===== config.mk =====
export PLATFORM = asap7
export DESIGN_NAME = cr_frame_packer_flat
export DESIGN_NICKNAME = d
export VERILOG_FILES = /design/src/rtl/cr_frame_packer_pkg.sv /design/src/rtl/cr_frame_packer_if.sv /design/src/rtl/cr_frame_packer_reg_slice.sv /design/src/rtl/cr_frame_packer.sv /design/src/flat_wrapper.sv
export SDC_FILE = /design/constraint.sdc
export NUM_CORES = 1
export LEC_CHECK = 0
export BUFFER_PORTS_ARGS = -buffer_cell BUFx3_ASAP7_75t_R
export CORE_MARGIN = 1.2
export CORE_UTILIZATION = 50
export CORNER = BC
export CTS_CLUSTER_DIAMETER = 40
export DETAILED_ROUTE_END_ITERATION = 16
export HOLD_SLACK_MARGIN = 3.0
export PLACE_DENSITY = 0.72
export REMOVE_ABC_BUFFERS = 1
export SETUP_SLACK_MARGIN = 2.0
export SLEW_MARGIN = 20
export SYNTH_ARGS = -nofsm -noshare
export SYNTH_HDL_FRONTEND = slang
export SYNTH_HIERARCHICAL = 1
export SYNTH_MINIMUM_KEEP_SIZE = 0
export SYNTH_SLANG_ARGS = --single-unit

===== constraint.sdc =====
# times in ps, capacitances in fF
create_clock -name clk -period 330 [get_ports clk]
set_input_delay 49.5 -clock clk [delete_from_list [all_inputs] [get_ports clk]]
set_output_delay 49.5 -clock clk [all_outputs]
set_load 3 [all_outputs]

===== src/rtl/cr_frame_packer_pkg.sv =====
// Shared types and constants for the credit-path frame packer.
package cr_frame_pkg;

    typedef enum logic [1:0] {
        ST_IDLE,
        ST_DATA,
        ST_CSUM
    } cr_frame_state_t;

    // A frame_len of 0 selects the longest frame.
    localparam int LEN_ZERO_MEANS = 16;

    // Wide enough to hold LEN_ZERO_MEANS.
    localparam int LEN_W = 5;

    // Map the 4-bit frame_len input to a payload word count.
    function automatic logic [LEN_W-1:0] decode_len(input logic [3:0] fl);
        if (fl == 4'd0) begin
            return LEN_W'(LEN_ZERO_MEANS);
        end
        return {1'b0, fl};
    endfunction

endpackage


===== src/rtl/cr_frame_packer_if.sv =====
// AXI-Stream style handshake bundle used on both sides of the packer.
interface type_i_axis #(
    parameter int WIDTH = 16
);
    logic             tvalid;
    logic             tready;
    logic [WIDTH-1:0] tdata;
    logic             tlast;

    modport master (
        output tvalid,
        output tdata,
        output tlast,
        input  tready
    );

    modport slave (
        input  tvalid,
        input  tdata,
        input  tlast,
        output tready
    );
endinterface


===== src/rtl/cr_frame_packer_reg_slice.sv =====
// One-entry register slice: the only output register of the packer.
// Accepts a new entry whenever it is empty or being drained this cycle.
module cr_axis_reg_slice #(
    parameter int WIDTH = 16
) (
    input  logic             clk,
    input  logic             reset_n,
    input  logic             in_valid,
    input  logic [WIDTH-1:0] in_data,
    input  logic             in_last,
    output logic             in_ready,
    output logic             out_valid,
    output logic [WIDTH-1:0] out_data,
    output logic             out_last,
    input  logic             out_ready
);

    logic             valid_q, valid_d;
    logic [WIDTH-1:0] data_q, data_d;
    logic             last_q, last_d;
    logic             load;

    assign in_ready = ~valid_q | out_ready;
    assign load     = in_valid & in_ready;

    // Next-state: load on handshake, otherwise clear once drained, else hold.
    always_comb begin
        valid_d = valid_q;
        data_d  = data_q;
        last_d  = last_q;
        if (load) begin
            valid_d = 1'b1;
            data_d  = in_data;
            last_d  = in_last;
        end else if (out_ready) begin
            valid_d = 1'b0;
        end
    end

    // Slice registers.
    always_ff @(posedge clk or negedge reset_n) begin
        if (!reset_n) begin
            valid_q <= 1'b0;
            data_q  <= '0;
            last_q  <= 1'b0;
        end else begin
            valid_q <= valid_d;
            data_q  <= data_d;
            last_q  <= last_d;
        end
    end

    assign out_valid = valid_q;
    assign out_data  = data_q;
    assign out_last  = last_q;

endmodule


===== src/rtl/cr_frame_packer.sv =====
// Groups input words into frames of frame_len words and appends a
// modulo-2^WIDTH checksum word marked with tlast.
//
// state   | meaning
// --------+------------------------------------------------
// ST_IDLE | no frame collecting; next accepted word opens one
// ST_DATA | payload words being collected
// ST_CSUM | checksum waiting to enter the output slice
module cr_frame_packer
    import cr_frame_pkg::*;
#(
    parameter int WIDTH = 16,
    parameter int CNT_W = 16
) (
    input  logic             clk,
    input  logic             reset_n,
    type_i_axis.slave        stream_in,
    input  logic [3:0]       frame_len,
    type_i_axis.master       frame_out,
    output logic [CNT_W-1:0] frame_cnt,
    output logic             busy
);

    cr_frame_state_t  state_q, state_d;
    logic [LEN_W-1:0] len_q, len_d;
    logic [LEN_W-1:0] word_cnt_q, word_cnt_d;
    logic [WIDTH-1:0] sum_q, sum_d;
    logic [CNT_W-1:0] frame_cnt_q, frame_cnt_d;

    logic             slice_ready;
    logic             slice_valid;
    logic             slice_last;
    logic [WIDTH-1:0] slice_data;
    logic             slice_in_valid;
    logic [WIDTH-1:0] slice_in_data;
    logic             in_ready;
    logic             accept_in;
    logic             tlast_acc;
    logic [LEN_W-1:0] word_cnt_inc;
    logic             unused_tlast;

    // Input tlast carries no meaning here; framing is by count only.
    assign unused_tlast = stream_in.tlast;

    // Input is held off while reset is asserted and while the checksum waits.
    assign in_ready        = reset_n & (state_q != ST_CSUM) & slice_ready;
    assign stream_in.tready = in_ready;
    assign accept_in       = stream_in.tvalid & in_ready;

    assign slice_in_valid = (state_q == ST_CSUM) | accept_in;
    assign slice_in_data  = (state_q == ST_CSUM) ? sum_q : stream_in.tdata;
    assign tlast_acc      = slice_valid & slice_last & frame_out.tready;
    assign word_cnt_inc   = word_cnt_q + LEN_W'(1);

    cr_axis_reg_slice #(
        .WIDTH (WIDTH)
    ) u_slice (
        .clk       (clk),
        .reset_n   (reset_n),
        .in_valid  (slice_in_valid),
        .in_data   (slice_in_data),
        .in_last   (state_q == ST_CSUM),
        .in_ready  (slice_ready),
        .out_valid (slice_valid),
        .out_data  (slice_data),
        .out_last  (slice_last),
        .out_ready (frame_out.tready)
    );

    assign frame_out.tvalid = slice_valid;
    assign frame_out.tdata  = slice_data;
    assign frame_out.tlast  = slice_last;

    // Next-state for the framing FSM, word counter, checksum and frame count.
    always_comb begin
        state_d     = state_q;
        len_d       = len_q;
        word_cnt_d  = word_cnt_q;
        sum_d       = sum_q;
        frame_cnt_d = frame_cnt_q + CNT_W'(tlast_acc);
        case (state_q)
            ST_IDLE: begin
                if (accept_in) begin
                    len_d      = decode_len(frame_len);
                    word_cnt_d = LEN_W'(1);
                    sum_d      = stream_in.tdata;
                    state_d    = (len_d == LEN_W'(1)) ? ST_CSUM : ST_DATA;
                end
            end
            ST_DATA: begin
                if (accept_in) begin
                    sum_d      = sum_q + stream_in.tdata;
                    word_cnt_d = word_cnt_inc;
                    if (word_cnt_inc == len_q) begin
                        state_d = ST_CSUM;
                    end
                end
            end
            ST_CSUM: begin
                // Checksum enters the slice this edge; the frame closes
                // downstream when the slice hands it off.
                if (slice_ready) begin
                    state_d = ST_IDLE;
                end
            end
            default: state_d = ST_IDLE;
        endcase
    end

    // FSM and datapath registers.
    always_ff @(posedge clk or negedge reset_n) begin
        if (!reset_n) begin
            state_q     <= ST_IDLE;
            len_q       <= '0;
            word_cnt_q  <= '0;
            sum_q       <= '0;
            frame_cnt_q <= '0;
        end else begin
            state_q     <= state_d;
            len_q       <= len_d;
            word_cnt_q  <= word_cnt_d;
            sum_q       <= sum_d;
            frame_cnt_q <= frame_cnt_d;
        end
    end

    // A frame stays open until its checksum has left the output slice.
    assign busy      = (state_q != ST_IDLE) | (slice_valid & slice_last);
    assign frame_cnt = frame_cnt_q;

endmodule

===== src/flat_wrapper.sv =====
// flat-port wrapper written by rule: the top's interface ports become plain ports
module cr_frame_packer_flat import cr_frame_pkg::*;
#(
    parameter int WIDTH = 16,
    parameter int CNT_W = 16
)
  (clk, reset_n, frame_len, frame_cnt, busy, stream_in_tvalid, stream_in_tdata, stream_in_tlast, stream_in_tready, frame_out_tvalid, frame_out_tdata, frame_out_tlast, frame_out_tready);
  type_i_axis #(.WIDTH(WIDTH)) stream_in_i ();
  type_i_axis #(.WIDTH(WIDTH)) frame_out_i ();
  input  logic clk;
  input  logic reset_n;
  input  logic [3:0] frame_len;
  output logic [CNT_W-1:0] frame_cnt;
  output logic busy;
  input wire logic [$bits(stream_in_i.tvalid)-1:0] stream_in_tvalid;
  input wire logic [$bits(stream_in_i.tdata)-1:0] stream_in_tdata;
  input wire logic [$bits(stream_in_i.tlast)-1:0] stream_in_tlast;
  output wire logic [$bits(stream_in_i.tready)-1:0] stream_in_tready;
  output wire logic [$bits(frame_out_i.tvalid)-1:0] frame_out_tvalid;
  output wire logic [$bits(frame_out_i.tdata)-1:0] frame_out_tdata;
  output wire logic [$bits(frame_out_i.tlast)-1:0] frame_out_tlast;
  input wire logic [$bits(frame_out_i.tready)-1:0] frame_out_tready;
  assign stream_in_i.tvalid = stream_in_tvalid;
  assign stream_in_i.tdata = stream_in_tdata;
  assign stream_in_i.tlast = stream_in_tlast;
  assign stream_in_tready = stream_in_i.tready;
  assign frame_out_tvalid = frame_out_i.tvalid;
  assign frame_out_tdata = frame_out_i.tdata;
  assign frame_out_tlast = frame_out_i.tlast;
  assign frame_out_i.tready = frame_out_tready;
  cr_frame_packer #(.WIDTH(WIDTH), .CNT_W(CNT_W)) u_core (.clk(clk), .reset_n(reset_n), .stream_in(stream_in_i), .frame_len(frame_len), .frame_out(frame_out_i), .frame_cnt(frame_cnt), .busy(busy));
endmodule

===== asap7_excerpts/config.mk =====
# Excerpt of asap7/config.mk
# A value set with ?= is a default, which the design's own settings replace.
export DONT_USE_CELLS          = *x1p*_ASAP7* *xp*_ASAP7*
export DONT_USE_CELLS          += SDF* ICG*
export IO_PLACER_H             ?= M4
export IO_PLACER_V             ?= M5
export MIN_ROUTING_LAYER       ?= M2
export MIN_CLK_ROUTING_LAYER   ?= M4
export MAX_ROUTING_LAYER       ?= M7

===== asap7_excerpts/tech.lef =====
# Excerpt of asap7/lef/asap7_tech_1x_201209.lef
LAYER M2
  TYPE ROUTING ;
  DIRECTION HORIZONTAL ;
  WIDTH 0.018 ;
  PITCH 0.045 0.036 ;
END M2
LAYER M3
  TYPE ROUTING ;
  DIRECTION VERTICAL ;
  PITCH 0.036 ;
  WIDTH 0.018 ;
END M3
LAYER M4
  TYPE ROUTING ;
  DIRECTION HORIZONTAL ;
  PITCH 0.048 ;
  WIDTH 0.024 ;
END M4
LAYER M5
  TYPE ROUTING ;
  DIRECTION VERTICAL ;
  PITCH 0.048 ;
  WIDTH 0.024 ;
END M5
LAYER M6
  TYPE ROUTING ;
  DIRECTION HORIZONTAL ;
  PITCH 0.064 ;
  WIDTH 0.032 ;
END M6
LAYER M7
  TYPE ROUTING ;
  DIRECTION VERTICAL ;
  PITCH 0.064 ;
  WIDTH 0.032 ;
  TYPE ROUTING ;
  DIRECTION VERTICAL ;
END M7
# Excerpt of asap7/lef/asap7sc7p5t_28_R_1x_220121a.lef
SITE asap7sc7p5t
  CLASS CORE ;
  SIZE 0.054 BY 0.270 ;
END asap7sc7p5t

===== asap7_excerpts/setRC.tcl =====
# Excerpt of asap7/setRC.tcl
# kohm/um and fF/um, for estimates until the routed wires are extracted.
set_layer_rc -layer M2 -resistance 4.62311E-02 -capacitance 1.84542E-01
set_layer_rc -layer M3 -resistance 3.63251E-02 -capacitance 1.53955E-01
set_layer_rc -layer M4 -resistance 2.03083E-02 -capacitance 1.89434E-01
set_layer_rc -layer M5 -resistance 1.93005E-02 -capacitance 1.71593E-01
set_layer_rc -layer M6 -resistance 1.18619E-02 -capacitance 1.76146E-01
set_layer_rc -layer M7 -resistance 1.25311E-02 -capacitance 1.47030E-01
set_wire_rc -signal -resistance 3.23151E-02 -capacitance 1.73323E-01
set_wire_rc -clock -resistance 5.13971E-02 -capacitance 1.44549E-01

===== asap7_excerpts/cells.lib =====
/* Parts of the Liberty data used for synthesis and timing (excerpt, values as in the source). It
   holds, for a selection of cell families, the type with the most instances after synthesis of run
   1. Some cells of the worst setup path after synthesis of run 1 are included. Some of that path's
   arcs have their delay table, with only the index points near the path's slews and loads. The
   other tables are samples, cut to their first index points. Units and nominal conditions, the same
   in each file, are given once. Everything else is left out. */
/* asap7/lib/NLDM/asap7sc7p5t_AO_RVT_FF_nldm_211120.lib.gz */
library (asap7sc7p5t_AO_RVT_FF_nldm_211120) {
  delay_model : table_lookup;
  capacitive_load_unit (1,ff);
  leakage_power_unit : "1pW";
  time_unit : "1ps";
  voltage_unit : "1V";
  nom_temperature : 0;
  nom_voltage : 0.77;
  operating_conditions (PVT_0P77V_0C) {
    process : 1;
    temperature : 0;
    voltage : 0.77;
  }
  power_lut_template (power_template_7x7_x1) {
    variable_1 : input_transition_time;
    variable_2 : total_output_net_capacitance;
  }
  cell (AO21x1_ASAP7_75t_R) {
    area : 0.08748;
    leakage_power () {
      value : 82.0151;
    }
    pin (Y) {
      direction : output;
      function : "(A1 * A2) + (B)";
      internal_power () {
        related_pin : "B";
        when : "(!A1 * !A2)";
        rise_power (power_template_7x7_x1) {
          index_1 ("5, 10, 20");
          index_2 ("0.72, 1.44");
          values ( \
            "0.124563, 0.130423", \
            "0.118582, 0.123404", \
            "0.11508, 0.119451" \
          );
        }
      }
    }
    pin (A1) {
      direction : input;
      capacitance : 0.620008;
    }
    pin (A2) {
      direction : input;
      capacitance : 0.634173;
    }
    pin (B) {
      direction : input;
      capacitance : 0.634463;
    }
  }
}
/* asap7/lib/NLDM/asap7sc7p5t_INVBUF_RVT_FF_nldm_220122.lib.gz */
library (asap7sc7p5t_INVBUF_RVT_FF_nldm_211120) {
  lu_table_template (delay_template_7x7_x1) {
    variable_1 : input_net_transition;
    variable_2 : total_output_net_capacitance;
  }
  cell (BUFx6f_ASAP7_75t_R) {
    area : 0.1458;
    pin (Y) {
      direction : output;
      function : "A";
      timing () {
        related_pin : "A";
        timing_sense : positive_unate;
        timing_type : combinational;
        cell_fall (delay_template_7x7_x1) {
          index_1 ("5, 10, 20, 40");
          index_2 ("2.88, 5.76, 11.52, 23.04");
          values ( \
            "11.6621, 13.293, 16.0337, 20.8956", \
            "13.3651, 14.9841, 17.745, 22.5971", \
            "16.4406, 18.0847, 20.795, 25.6444", \
            "20.8547, 22.59, 25.426, 30.38" \
          );
        }
      }
    }
    pin (A) {
      direction : input;
      capacitance : 1.33316;
    }
  }
  cell (INVx1_ASAP7_75t_R) {
    area : 0.04374;
    leakage_power () {
      value : 32.6162;
    }
    pin (Y) {
      direction : output;
      function : "!A";
      timing () {
        related_pin : "A";
        timing_sense : negative_unate;
        timing_type : combinational;
        cell_rise (delay_template_7x7_x1) {
          index_1 ("5, 10");
          index_2 ("1.44, 2.88, 5.76, 11.52");
          values ( \
            "7.10554, 10.9386, 18.4988, 33.611", \
            "8.77241, 12.5882, 20.1878, 35.2695" \
          );
        }
      }
    }
    pin (A) {
      direction : input;
      capacitance : 0.683716;
    }
  }
}
/* asap7/lib/NLDM/asap7sc7p5t_OA_RVT_FF_nldm_211120.lib.gz */
library (asap7sc7p5t_OA_RVT_FF_nldm_211120) {
  cell (OA211x2_ASAP7_75t_R) {
    area : 0.11664;
    leakage_power () {
      value : 109.87;
    }
    pin (Y) {
      direction : output;
      function : "(A1 * B * C) + (A2 * B * C)";
    }
    pin (A1) {
      direction : input;
      capacitance : 0.541166;
    }
    pin (A2) {
      direction : input;
      capacitance : 0.570419;
    }
    pin (B) {
      direction : input;
      capacitance : 0.437017;
    }
    pin (C) {
      direction : input;
      capacitance : 0.447261;
    }
  }
}
/* asap7/lib/NLDM/asap7sc7p5t_SIMPLE_RVT_FF_nldm_211120.lib.gz */
library (asap7sc7p5t_SIMPLE_RVT_FF_nldm_250407) {
  lu_table_template (delay_template_7x7) {
    variable_1 : input_net_transition;
    variable_2 : total_output_net_capacitance;
  }
  cell (AND3x1_ASAP7_75t_R) {
    area : 0.08748;
    cell_leakage_power : 64.4823;
    leakage_power () {
      value : 64.4823;
    }
    pin (Y) {
      direction : output;
      function : "(A * B * C)";
    }
    pin (A) {
      direction : input;
      capacitance : 0.653322;
    }
    pin (B) {
      direction : input;
      capacitance : 0.612447;
    }
    pin (C) {
      direction : input;
      capacitance : 0.645417;
    }
  }
  cell (NAND2x1_ASAP7_75t_R) {
    area : 0.08748;
    pin (Y) {
      direction : output;
      function : "(!A) + (!B)";
      timing () {
        related_pin : "A";
        timing_sense : negative_unate;
        timing_type : combinational;
        cell_fall (delay_template_7x7) {
          index_1 ("10, 20, 40");
          index_2 ("1.44, 2.88, 5.76");
          values ( \
            "8.19198, 11.166, 17.006", \
            "9.55224, 12.9468, 19.0134", \
            "11.3913, 15.4823, 22.4075" \
          );
        }
      }
    }
    pin (A) {
      direction : input;
      capacitance : 1.07898;
    }
    pin (B) {
      direction : input;
      capacitance : 1.08055;
    }
  }
  cell (OR3x1_ASAP7_75t_R) {
    area : 0.08748;
    pin (Y) {
      direction : output;
      function : "(A) + (B) + (C)";
      timing () {
        related_pin : "C";
        timing_sense : positive_unate;
        timing_type : combinational;
        cell_fall (delay_template_7x7) {
          index_1 ("10, 20, 40");
          index_2 ("1.44, 2.88, 5.76");
          values ( \
            "23.1986, 27.4568, 34.8433", \
            "24.8895, 29.1497, 36.5426", \
            "27.5249, 31.9081, 39.4055" \
          );
        }
      }
    }
    pin (A) {
      direction : input;
      capacitance : 0.653695;
    }
    pin (B) {
      direction : input;
      capacitance : 0.613187;
    }
    pin (C) {
      direction : input;
      capacitance : 0.646268;
    }
  }
  cell (OR5x1_ASAP7_75t_R) {
    area : 0.11664;
    pin (Y) {
      direction : output;
      function : "(A) + (B) + (C) + (D) + (E)";
      timing () {
        related_pin : "E";
        timing_sense : positive_unate;
        timing_type : combinational;
        cell_fall (delay_template_7x7) {
          index_1 ("10, 20, 40");
          index_2 ("1.44, 2.88, 5.76, 11.52");
          values ( \
            "35.5111, 40.6736, 49.1681, 63.9006", \
            "36.968, 42.1233, 50.6051, 65.3382", \
            "39.3605, 44.5211, 53.0345, 67.7755" \
          );
        }
      }
    }
    pin (A) {
      direction : input;
      capacitance : 0.56734;
    }
    pin (B) {
      direction : input;
      capacitance : 0.522478;
    }
    pin (C) {
      direction : input;
      capacitance : 0.520474;
    }
    pin (D) {
      direction : input;
      capacitance : 0.52088;
    }
    pin (E) {
      direction : input;
      capacitance : 0.561649;
    }
  }
  cell (XNOR2x1_ASAP7_75t_R) {
    area : 0.17496;
    pin (Y) {
      direction : output;
      function : "(A * B) + (!A * !B)";
      timing () {
        related_pin : "B";
        timing_sense : non_unate;
        timing_type : combinational;
        cell_rise (delay_template_7x7) {
          index_1 ("10, 20");
          index_2 ("0.72, 1.44");
          values ( \
            "8.69749, 10.626", \
            "10.4827, 12.7339" \
          );
        }
      }
    }
    pin (A) {
      direction : input;
      capacitance : 1.68122;
    }
    pin (B) {
      direction : input;
      capacitance : 1.69924;
    }
  }
}
/* asap7/lib/NLDM/asap7sc7p5t_SEQ_RVT_FF_nldm_220123.lib */
library (asap7sc7p5t_SEQ_RVT_FF_nldm_220123) {
  lu_table_template (delay_template_7x7) {
    variable_1 : input_net_transition;
    variable_2 : total_output_net_capacitance;
  }
  power_lut_template (passive_power_template_7x1) {
    variable_1 : input_transition_time;
  }
  cell (DFFASRHQNx1_ASAP7_75t_R) {
    area : 0.37908;
    leakage_power () {
      value : 190.671;
    }
    pin (QN) {
      direction : output;
      function : "IQN";
      timing () {
        related_pin : "CLK";
        timing_sense : non_unate;
        timing_type : rising_edge;
        cell_fall (delay_template_7x7) {
          index_1 ("5, 10, 20");
          index_2 ("1.44, 2.88, 5.76");
          values ( \
            "40.4407, 46.7566, 56.3899", \
            "41.9779, 48.2945, 57.9249", \
            "44.7739, 51.0991, 60.73" \
          );
        }
      }
    }
    pin (CLK) {
      direction : input;
      capacitance : 0.503152;
      internal_power () {
        when : "(!D * !RESETN * !SETN * !QN)";
        rise_power (passive_power_template_7x1) {
          index_1 ("5, 10, 20");
          values ( \
            "0.3345, 0.32966, 0.324972" \
          );
        }
      }
    }
    pin (D) {
      direction : input;
      capacitance : 0.623429;
    }
    pin (RESETN) {
      direction : input;
      capacitance : 0.802909;
    }
    pin (SETN) {
      direction : input;
      capacitance : 1.16446;
    }
    ff (IQN,IQNN) {
      clear : "!SETN";
      clocked_on : "CLK";
      next_state : "!D";
      preset : "!RESETN";
    }
  }
}

The excerpt's cells in the synthesized netlist of run 1
{ "synth_cell_usage": {"columns": ["cell_type", "n", "total_area_um2"], "rows": [
  ["INVx1", 76, 3.324],
  ["DFFASRHQNx1", 62, 23.503],
  ["AO21x1", 58, 5.074],
  ["AND3x1", 36, 3.149],
  ["OA211x2", 31, 3.616],
  ["OR3x1", 22, 1.925],
  ["NAND2x1", 21, 1.837],
  ["BUFx6f", 5, 0.729],
  ["OR5x1", 4, 0.467],
  ["XNOR2x1", 1, 0.175],
  ["types not in the excerpt (26)", 198, 22.526],
  ["total", 514, 66.324]
]} }

Worst setup path after synthesis of run 1, arc by arc
Ideal clock, no wire load.
{ "synth_launch": {"path_type": "register to register", "launch_clk_at_ps": 0.0} }
{ "synth_path_arcs": {"columns": ["cell_type", "arc", "edges", "in_slew_ps", "fanout", "load_cap_fF", "arc_delay_ps", "t_out_ps"], "rows": [
  ["DFFASRHQNx1", "CLK->QN", "rise->fall", 0.0, 2, 2.55, 43.8, 43.8],
  ["BUFx6f", "A->Y", "fall->fall", 25.1, 10, 6.20, 19.4, 63.2],
  ["BUFx6f", "A->Y", "fall->fall", 9.2, 10, 5.59, 14.6, 77.9],
  ["INVx1", "A->Y", "fall->rise", 8.2, 3, 4.73, 16.9, 94.7],
  ["NAND2x1", "A->Y", "rise->fall", 29.8, 2, 1.68, 11.1, 105.8],
  ["OR4x1", "D->Y", "fall->fall", 16.2, 4, 3.20, 35.7, 141.5],
  ["OR3x1", "C->Y", "fall->fall", 22.3, 4, 3.20, 30.3, 171.7],
  ["OR3x1", "C->Y", "fall->fall", 20.6, 4, 2.61, 28.4, 200.2],
  ["OR5x1", "E->Y", "fall->fall", 17.9, 4, 3.27, 43.0, 243.1],
  ["OR4x1", "D->Y", "fall->fall", 24.7, 2, 1.56, 31.6, 274.8],
  ["OR3x1", "C->Y", "fall->fall", 14.7, 1, 1.70, 24.8, 299.5],
  ["XNOR2x1", "B->Y", "fall->rise", 13.5, 1, 0.62, 9.0, 308.6]
]} }
{ "synth_path_end": {"arrival_time_ps": 308.6, "t_required_ps": 314.6, "slack_ps": 6.0} }

==> results.toml, run 1 <==
[job]
maxCapViolations = 0

[cts]
numCtsBuffers = 9
htree_levels = 3
cts_setup_buffers = 0
cts_tree = "built"
clock_latency_ps = 47
cts_root_buffer = "BUFx4"
clock_sinks = 62
cts_max_path_buffers = 2
cts-resized-gates = 0
hold_buffers = 0
cts.clk_slew.worst_paths_ps = 17

[sta]
setup_viol = 0
setup_tns_ps = 0
tightest_slew_ps = 98.6
finalCriticalPeriod_ps = 296
relSlewSlack = 0.692
clock_skew_ps = 3.24
rsz0062_at_grt = "no"
finalCritPeriodShare = 0.896
hold_violations = 0
max_freq_ghz = 3.38
slew_violations = 0

[detailed_routing]
route.layer.m2.wl_um = 514
drt_iter0_drc = 145
drc = 0
ant_nets = 0
vias = 5050
drt-total-wl_um = 1360
wl_per_cell_um = 1.90
wl_m4_um = 125
drtPass1Iterations = 4
wl_m3_um = 676
detail_route.vias_per_cell = 7.06

[worst_setup_path]
required_ps = 363
startpoint_type = "flip-flop"
rrSetupSlack_ps = 34
critPathMaxFanout = 4
crit_start = "u_core/u_slice/out_valid"
end_kind = "flip-flop"
arrival_ps = 329
r2r_start = "u_core/u_slice/out_valid"
path_class = "flip-flop to flip-flop"
r2r_cells = 9
timing.rr.end = "u_core/frame_cnt[15]"
cp-endpoint = "u_core/frame_cnt[15]"

[synthesis]
yosys.area_share.simple = 0.198
synth_cell_type_count = 36
synth_seq_cells = 62
syn_inst = 514
synth_compound_area_frac = 0.252
synth_comb_area_leader = "compound AO/OA/AOI/OAI gates"
yosys.area.top_type = "DFFASRHQNx1"
netlist_area_sq_um = 66.3
synthAdderAreaFrac = 0.0209
synth_xor_area_frac = 0.0824
ys_top_cells_by_area = "DFFASRHQNx1, AO21x1, XNOR2x2, OA211x2, INVx1"
yosys_warnings = 34
synth.avg_cell_area_sq_um = 0.129
synth_seq_area_share = 0.354
synth.top_cell.area_share = 0.354

[final_layout]
layout_commonest_cell = "INVx1"
final_cells = 715
fillers = 722
stdcell_area_sq_um = 76.6
mostFrequentLayoutCells = "INVx1, BUFx3, DFFASRHQNx1, TIEHIx1, AO21x1"
nNetsFinal = 652
antenna_cells = 0
utilization = 0.590
drive_gt1_frac = 0.347
area_growth_pct = 15.5

[grt]
grtUsageTotal = 0.0873
grt_pass1_vias = 4640
grt_max_degree = 64
grt_first_pass_wirelength_um = 2200
gr-total-overflow = 0

[place]
gp_congestion = 0.565
post-place-cells = 699
place_hpwl_um = 1010
placed_area_sq_um = 74.9
port_buffers = 59

[power]
switching_share = 0.407
power_frac_comb = 0.602
pwr-share-seq = 0.277
leakagePower_nw = 41.1
power.internal_w = 0.00112
p_clk_frac = 0.121
switching_power_w = 0.000770
powerDensity_nw_per_um2 = 24700
ir_worst_vdd_mv = 7.31

[die]
die-height_um = 13.9
initial_core_util = 0.511
die_area_sq_um = 194
ios = 61
die_x_um = 13.9
rows = 42
core_area_sq_um = 130

[hold_path]
hp-class = "input port to flip-flop"
min_from = "frame_len[0]"
worstHoldPathCells = 2

[outcome]
status = "complete, no violations"
[layout make-up]
type | instances | area, sq um | area share
flip-flops and latches | 62 | 23.5 | 0.307
repair buffers | 70 | 6.18 | 0.0807
well taps | 84 | 2.45 | 0.0320
inverters | 76 | 3.32 | 0.0434
clock buffers | 14 | 1.60 | 0.0209
multi-input cells | 345 | 36.7 | 0.479
tie cells | 62 | 2.71 | 0.0354
clock inverters | 2 | 0.160 | 0.00209
[synth_stat cells]
cell and instances:
INVx1 76, DFFASRHQNx1 62, AO21x1 58, AND3x1 36, OA211x2 31, XNOR2x2 26
AND2x2 24, BUFx2 22, OR3x1 22, NAND2x1 21, OA21x2 15, OAI21x1 15
AO21x2 10, AO32x1 10, NOR2x1 10, OR4x1 10, MAJx2 9, OR2x2 9
XOR2x2 7, AND4x1 5, BUFx6f 5, AOI21x1 4, OR5x1 4, AO221x1 3
AO22x1 3, OAI22x1 3, AOI211x1 2, NOR3x1 2, OA22x2 2, TIEHIx1 2
AND5x1 1, AOI221x1 1, BUFx12f 1, BUFx4f 1, FAx1 1, XNOR2x1 1
[critical path, stage by stage, from the launching register on]
cell and delay [ps]:
DFFASRHQNx1 44, INVx1 15, NAND2x1 11, OR4x1 37, OR3x1 31, OR3x1 30
OR5x1 45, OR4x1 33, OR3x1 25, XNOR2x1 10
[worst min-delay path by stage]
| stage | slack (ps) | to |
|---|---|---|
| floorplan | 33 | u_core/frame_cnt[0] |
| global placement | 40 | u_core/word_cnt_q[4] |
| detailed placement | 40 | u_core/word_cnt_q[4] |
| CTS | 13 | u_core/len_q[0] |
| global route | 11 | u_core/len_q[0] |
| finish | 14 | u_core/len_q[0] |
[layer usage]
| layer | up-vias | track usage | share of wire |
|---|---|---|---|
| M2 | 2804 | 0.197 | 0.38 |
| M1 | 1936 | - | - |
| M3 | 268 | 0.175 | 0.50 |
| M4 | 42 | 0.0241 | 0.092 |
| M6 | 0 | 0 | 0 |
| M5 | 0 | 0.0306 | 0.033 |
| M7 | - | 0 | 0 |
[sequential cells by signal (all words and copies together), names as in the netlist]
signal	cells
u_core/frame_cnt	16
u_core/sum_q	16
u_core/u_slice/out_data	16
u_core/len_q	5
u_core/word_cnt_q	5
u_core/state_q	2
u_core/u_slice/out_last	1
u_core/u_slice/out_valid	1
[power by group through the flow]
stage                     registers (W)  clock network [W]  logic, W
after floorplan                0.000555                  0  0.000885
after global routing           0.000532           0.000240   0.00119
after detailed placement       0.000530                  0   0.00113
final                          0.000523           0.000229   0.00114
after CTS                      0.000524           0.000229   0.00114
after global placement         0.000528                  0   0.00112
[stage by stage]
stage / worst slack (ps) / hold WS (ps) / total power [W]
after floorplan: -50.3 / 32.6 / 0.00144
after global placement: 36.5 / 40.0 / 0.00165
after detailed placement: 35.2 / 40.3 / 0.00167
after CTS: 35.8 / 13.2 / 0.00189
after global routing: 26.3 / 10.6 / 0.00196
final: 34.2 / 14.2 / 0.00189
[cells by family after synthesis]
logic type | after synthesis
compound gates | 157
simple gates | 144
fa+ha+maj | 10
buf+inv | 105
flops | 62
xor+xnor | 34
other cells | 2
No activity file was read; power rests on OpenSTA's default activity.
==> run 2: changes to the inputs <==
--- a/config.mk
+++ b/config.mk
@@ -11,10 +11,12 @@
 export CORNER = BC
 export CTS_CLUSTER_DIAMETER = 40
 export DETAILED_ROUTE_END_ITERATION = 16
+export GPL_TIMING_DRIVEN = 0
 export HOLD_SLACK_MARGIN = 3.0
 export PLACE_DENSITY = 0.72
 export REMOVE_ABC_BUFFERS = 1
 export SETUP_SLACK_MARGIN = 2.0
+export SKIP_CTS_REPAIR_TIMING = 1
 export SLEW_MARGIN = 20
 export SYNTH_ARGS = -nofsm -noshare
 export SYNTH_HDL_FRONTEND = slang
==> results.toml, run 2 (synthesis gave the netlist of run 1 again) <==
[power]
ir_worst_vdd_mv = 7.29
switching_power_w = 0.000779
power_w = 0.00191
powerDensity_nw_per_um2 = 25000
leakagePower_nw = 41.0
switching_share = 0.407
power.internal_w = 0.00113
p_clk_frac = 0.123
power_frac_comb = 0.597
pwr-share-seq = 0.280

[worst_setup_path]
crit_top_cell = "AND3x1"
startpoint_type = "flip-flop"
arrival_ps = 354
critPathMaxFanout = 19
required_ps = 363
path_class = "flip-flop to flip-flop"
end_kind = "flip-flop"
path_cells = "INVx2 > NAND2x2 > AND4x2 > AND2x2 > AND3x1 > AO21x1 > AND3x1 > AO221x1"
r2r_start = "u_core/state_q[1]"
rrSetupSlack_ps = 8
crit_buf_inv = 1
crit_start = "u_core/state_q[1]"
slowest_stage = "DFFASRHQNx1"
path_delay_family = "simple AND/OR/NAND/NOR gates"
critPathMaxStageDelay_ps = 57

[cts]
clock_sinks = 62
cts_max_path_buffers = 2
htree_levels = 3
cts_tree = "built"
numCtsBuffers = 9
cts_root_buffer = "BUFx4"
cts.clk_slew.worst_paths_ps = 16
clock_latency_ps = 46

[detailed_routing]
drt_iter0_drc = 125
ant_nets = 0
drtPass1Iterations = 4
detail_route.vias_per_cell = 7.23
drt-total-wl_um = 1400
vias = 5123
wl_per_cell_um = 1.98
drc = 0

[grt]
grt_pass1_vias = 4685
grt_max_degree = 65
gr-total-overflow = 0
grtUsageTotal = 0.0869
grt_first_pass_wirelength_um = 2200

[final_layout]
utilization = 0.589
area_growth_pct = 15.3
nNetsFinal = 647
mostFrequentLayoutCells = "INVx1, BUFx3, DFFASRHQNx1, TIEHIx1, AO21x1"
drive_gt1_frac = 0.347
antenna_cells = 0
layout_commonest_cell = "INVx1"

[sta]
tightest_slew_ps = 159
finalCritPeriodShare = 0.975
slew_violations = 0
max_freq_ghz = 3.11
layout_setup_ws_ps = 8.17
clock_skew_ps = 2.95
setup_viol = 0
relSlewSlack = 0.504
finalCriticalPeriod_ps = 322
rsz0062_at_grt = "no"
hold_violations = 0

[die]
rows = 42
die_x_um = 13.9
die-height_um = 13.9
core_area_sq_um = 130
initial_core_util = 0.511
die_area_sq_um = 194
ios = 61

[place]
port_buffers = 59
dp_slack_ps = -131
gp_congestion = 0.573
place_hpwl_um = 975

[outcome]
status = "complete, no violations"

[hold_path]
min_from = "frame_len[2]"
hp-class = "input port to flip-flop"

[job]
maxCapViolations = 0
-- run 2: changes by cell type in the layout (fill, tap and decap cells not counted), sizes merged --
cell / before / now
BUF: 84 / 78
-- run 2: through the flow --
| step | area, sq um | TNS [ps] | hold WS (ps) | cells |
|---|---|---|---|---|
| detailed placement | 73.8 | -4409 | 40.5 | 688 |
| floorplan | 66.2 | -1139 | 32.6 | 545 |
| finish | 76.5 | 0 | 15.3 | 709 |
| global placement | 73.8 | -4222 | 39.8 | 688 |
| CTS | 75.7 | -4565 | 13.8 | 703 |
| global route | 76.5 | 0 | 12.3 | 709 |
-- run 2: layout make-up --
class                      instances  area [sq um]
multi-input combinational        345          36.8
clock buffer                      13          1.68
tap                               84          2.45
clock inverter                     2         0.160
timing repair buffer              65          5.83
inverter                          76          3.34
sequential                        62          23.5
fill                             735          53.3
tie                               62          2.71
-- run 2: path summary, 6_finish.rpt --
check | depth (start not counted) | end
max | 8 | u_core/sum_q[6]
min | 2 | u_core/len_q[2]
max reg2reg | 8 | u_core/sum_q[6]
min reg2reg | 1 | u_core/len_q[4]
max in group asynchronous | 1 | u_core/sum_q[1]
min in group asynchronous | 1 | u_core/u_slice/out_data[13]
-- run 2: power groups by stage --
stage / clock, W / sequential [W] / combinational, W
finish: 0.000236 / 0.000535 / 0.00114
global route: 0.000247 / 0.000543 / 0.00119
CTS: 0.000238 / 0.000567 / 0.00108
detailed placement: 0 / 0.000573 / 0.00108
global placement: 0 / 0.000571 / 0.00107
floorplan: 0 / 0.000555 / 0.000885
-- run 2: metal layers --
metal / up-vias / track usage / routed length, um
M1: 1925 / - / -
M2: 2852 / 0.194 / 519
M3: 293 / 0.176 / 714
M4: 53 / 0.0237 / 126
M5: 0 / 0.0314 / 44
M6: 0 / 0 / 0
M7: - / 0 / 0
==> run 3: changes to the inputs <==
--- a/config.mk
+++ b/config.mk
@@ -5,18 +5,17 @@
 export SDC_FILE = /design/constraint.sdc
 export NUM_CORES = 1
 export LEC_CHECK = 0
+export ABC_AREA = 1
 export BUFFER_PORTS_ARGS = -buffer_cell BUFx3_ASAP7_75t_R
 export CORE_MARGIN = 1.2
 export CORE_UTILIZATION = 50
 export CORNER = BC
 export CTS_CLUSTER_DIAMETER = 40
 export DETAILED_ROUTE_END_ITERATION = 16
-export GPL_TIMING_DRIVEN = 0
 export HOLD_SLACK_MARGIN = 3.0
-export PLACE_DENSITY = 0.72
+export PLACE_DENSITY = 0.71
 export REMOVE_ABC_BUFFERS = 1
 export SETUP_SLACK_MARGIN = 2.0
-export SKIP_CTS_REPAIR_TIMING = 1
 export SLEW_MARGIN = 20
 export SYNTH_ARGS = -nofsm -noshare
 export SYNTH_HDL_FRONTEND = slang
==> results.toml, run 3 <==
[outcome]
status = "complete, no violations"

[worst_setup_path]
r2r_start = "u_core/state_q[1]"
crit_start = "u_core/state_q[1]"
startpoint_type = "flip-flop"
arrival_ps = 297
path_class = "flip-flop to flip-flop"
end_kind = "flip-flop"
critPathMaxFanout = 17
required_ps = 364

[place]
place_hpwl_um = 1070
port_buffers = 59
dp_slack_ps = 73.5
gp_congestion = 0.562

[sta]
finalCriticalPeriod_ps = 263
finalCritPeriodShare = 0.798
rsz0062_at_grt = "no"
layout_setup_ws_ps = 66.7
timing.hold.ws_ps = 14.0
relSlewSlack = 0.520
max_freq_ghz = 3.80
setup_viol = 0
hold_violations = 0
clock_skew_ps = 3.49
tightest_slew_ps = 154
slew_violations = 0

[detailed_routing]
routed.top_layer = "M5"
wl_m4_um = 91
wl_m3_um = 679
drt_iter0_drc = 85
drc = 0
detail_route.vias_per_cell = 6.34
vias = 5037
drtPass1Iterations = 4
drt-total-wl_um = 1380
wl_per_cell_um = 1.74
ant_nets = 0
route.layer.m2.wl_um = 556

[die]
rows = 44
core_area_sq_um = 145
die-height_um = 14.7
initial_core_util = 0.518
die_area_sq_um = 215
ios = 61
die_x_um = 14.7

[final_layout]
antenna_cells = 0
nNetsFinal = 727
drive_gt1_frac = 0.251
multi_input_area_sq_um = 45.5
mostFrequentLayoutCells = "NAND2x1, NOR2x1, INVx1"
area.sequential_sq_um = 23.5
layout_commonest_cell = "NAND2x1"
fillers = 785
area_growth_pct = 14.0

[synthesis]
synth.avg_cell_area_sq_um = 0.128
ys.flop_type = "DFFASRHQNx1"
ys_top_cells_by_area = "DFFASRHQNx1, NAND2x1, NOR2x1, XOR2x2, OAI21x1"
synth_cell_type_count = 32
syn_inst = 589
yosys.area.top_type = "DFFASRHQNx1"
synth.top_cell.area_share = 0.313
yosys_warnings = 34
yosysMostFrequentCell = "NAND2x1"
synthArstFlopShare = 1.00
synth_seq_area_share = 0.313
netlist_area_sq_um = 75.1
synth_seq_cells = 62
synthTopCellsByCount = "NAND2x1, NOR2x1, INVx1, DFFASRHQNx1, AO21x1"

[hold_path]
min_from = "frame_len[3]"
hp-class = "input port to flip-flop"

[cts]
cts_root_buffer = "BUFx4"
htree_levels = 3
cts.clk_slew.worst_paths_ps = 18
hold_buffers = 0
clock_latency_ps = 48
cts_max_path_buffers = 2
clock_sinks = 62
cts-resized-gates = 0
numCtsBuffers = 9
cts_tree = "built"
cts_setup_buffers = 0

[grt]
grt_first_pass_wirelength_um = 2220
grtUsageTotal = 0.0812
grt_pass1_vias = 4733
gr-total-overflow = 0
grt_max_degree = 63

[power]
ir_worst_vdd_mv = 4.84
power_w = 0.00208
leakagePower_nw = 47.0
powerDensity_nw_per_um2 = 24200

[job]
maxCapViolations = 0
[run 3: cell count changes after synthesis, sizes merged, moves of 12 or more]
cell,before,now
NAND2,21,109
NOR2,10,87
XOR2,7,39
OA211,31,0
OAI21,15,43
AND3,36,10
AOI21,4,27
OR3,22,0
AO21,68,47
AND2,24,8
OA21,15,3
[run 3: power breakdown]
part	leakage [nW]	switching (W)	internal (W)
clock	1.26	0.000123	0.0000912
combinational	38.7	0.000757	0.000576
sequential	6.99	0.000130	0.000401
total	47.0	0.00101	0.00107
[run 3: metal layers]
layer / vias up / GRT usage
M1: 1991 / -
M2: 2793 / 0.183
M3: 213 / 0.165
M4: 40 / 0.0184
M5: 0 / 0.0290
M6: 0 / 0
M7: - / 0
[run 3: layout make-up]
| cell class | count | share of cell area |
|---|---|---|
| well taps | 88 | 0.0299 |
| clock inverters | 6 | 0.00646 |
| multi-input cells | 416 | 0.531 |
| repair buffers | 65 | 0.0684 |
| tie cells | 62 | 0.0316 |
| inverters | 85 | 0.0451 |
| flip-flops and latches | 62 | 0.274 |
| clock buffers | 10 | 0.0128 |
[run 3: cell families after synthesis]
kind of cell | Yosys count | synth area share
compound gates | 132 | 0.190
simple gates | 228 | 0.296
fa+ha+maj | 1 | 0.00272
flops | 62 | 0.313
xor+xnor | 55 | 0.117
other cells | 2 | 0.00116
buf+inv | 109 | 0.0799
[run 3: stage by stage]
step / area, sq um / setup TNS, ps / util / cells
after global placement: 84.1 / 0 / 0.580 / 778
after global routing: 85.7 / 0 / 0.591 / 794
after detailed placement: 84.1 / 0 / 0.580 / 778
after CTS: 85.7 / 0 / 0.591 / 794
after floorplan: 75.6 / -140 / - / 625
final: 85.7 / 0 / 0.591 / 794
[run 3: path summary, 6_finish.rpt]
| path | endpoint | slack [ps] | depth (start not counted) |
|---|---|---|---|
| worst min-delay path | u_core/len_q[3] | 14 | 2 |
| worst min register to register | u_core/len_q[0] | 42 | 1 |
| min in group asynchronous | u_core/sum_q[12] | 37 | 2 |
| worst max-delay path | u_core/u_slice/out_data[6] | 67 | 10 |
| max in group asynchronous | u_core/u_slice/out_data[2] | 254 | 2 |
| worst max register to register | u_core/u_slice/out_data[6] | 67 | 10 |
[run 3: critical path, cell delays in order (launching register included)]
cell	delay [ps]
DFFASRHQNx1	73
INVx4	17
NAND2x2	14
AND3x4	23
NAND2x2	16
NAND2x1	17
INVx1	14
AOI21x1	14
BUFx6f	25
NAND2x2	13
NAND2x2	8
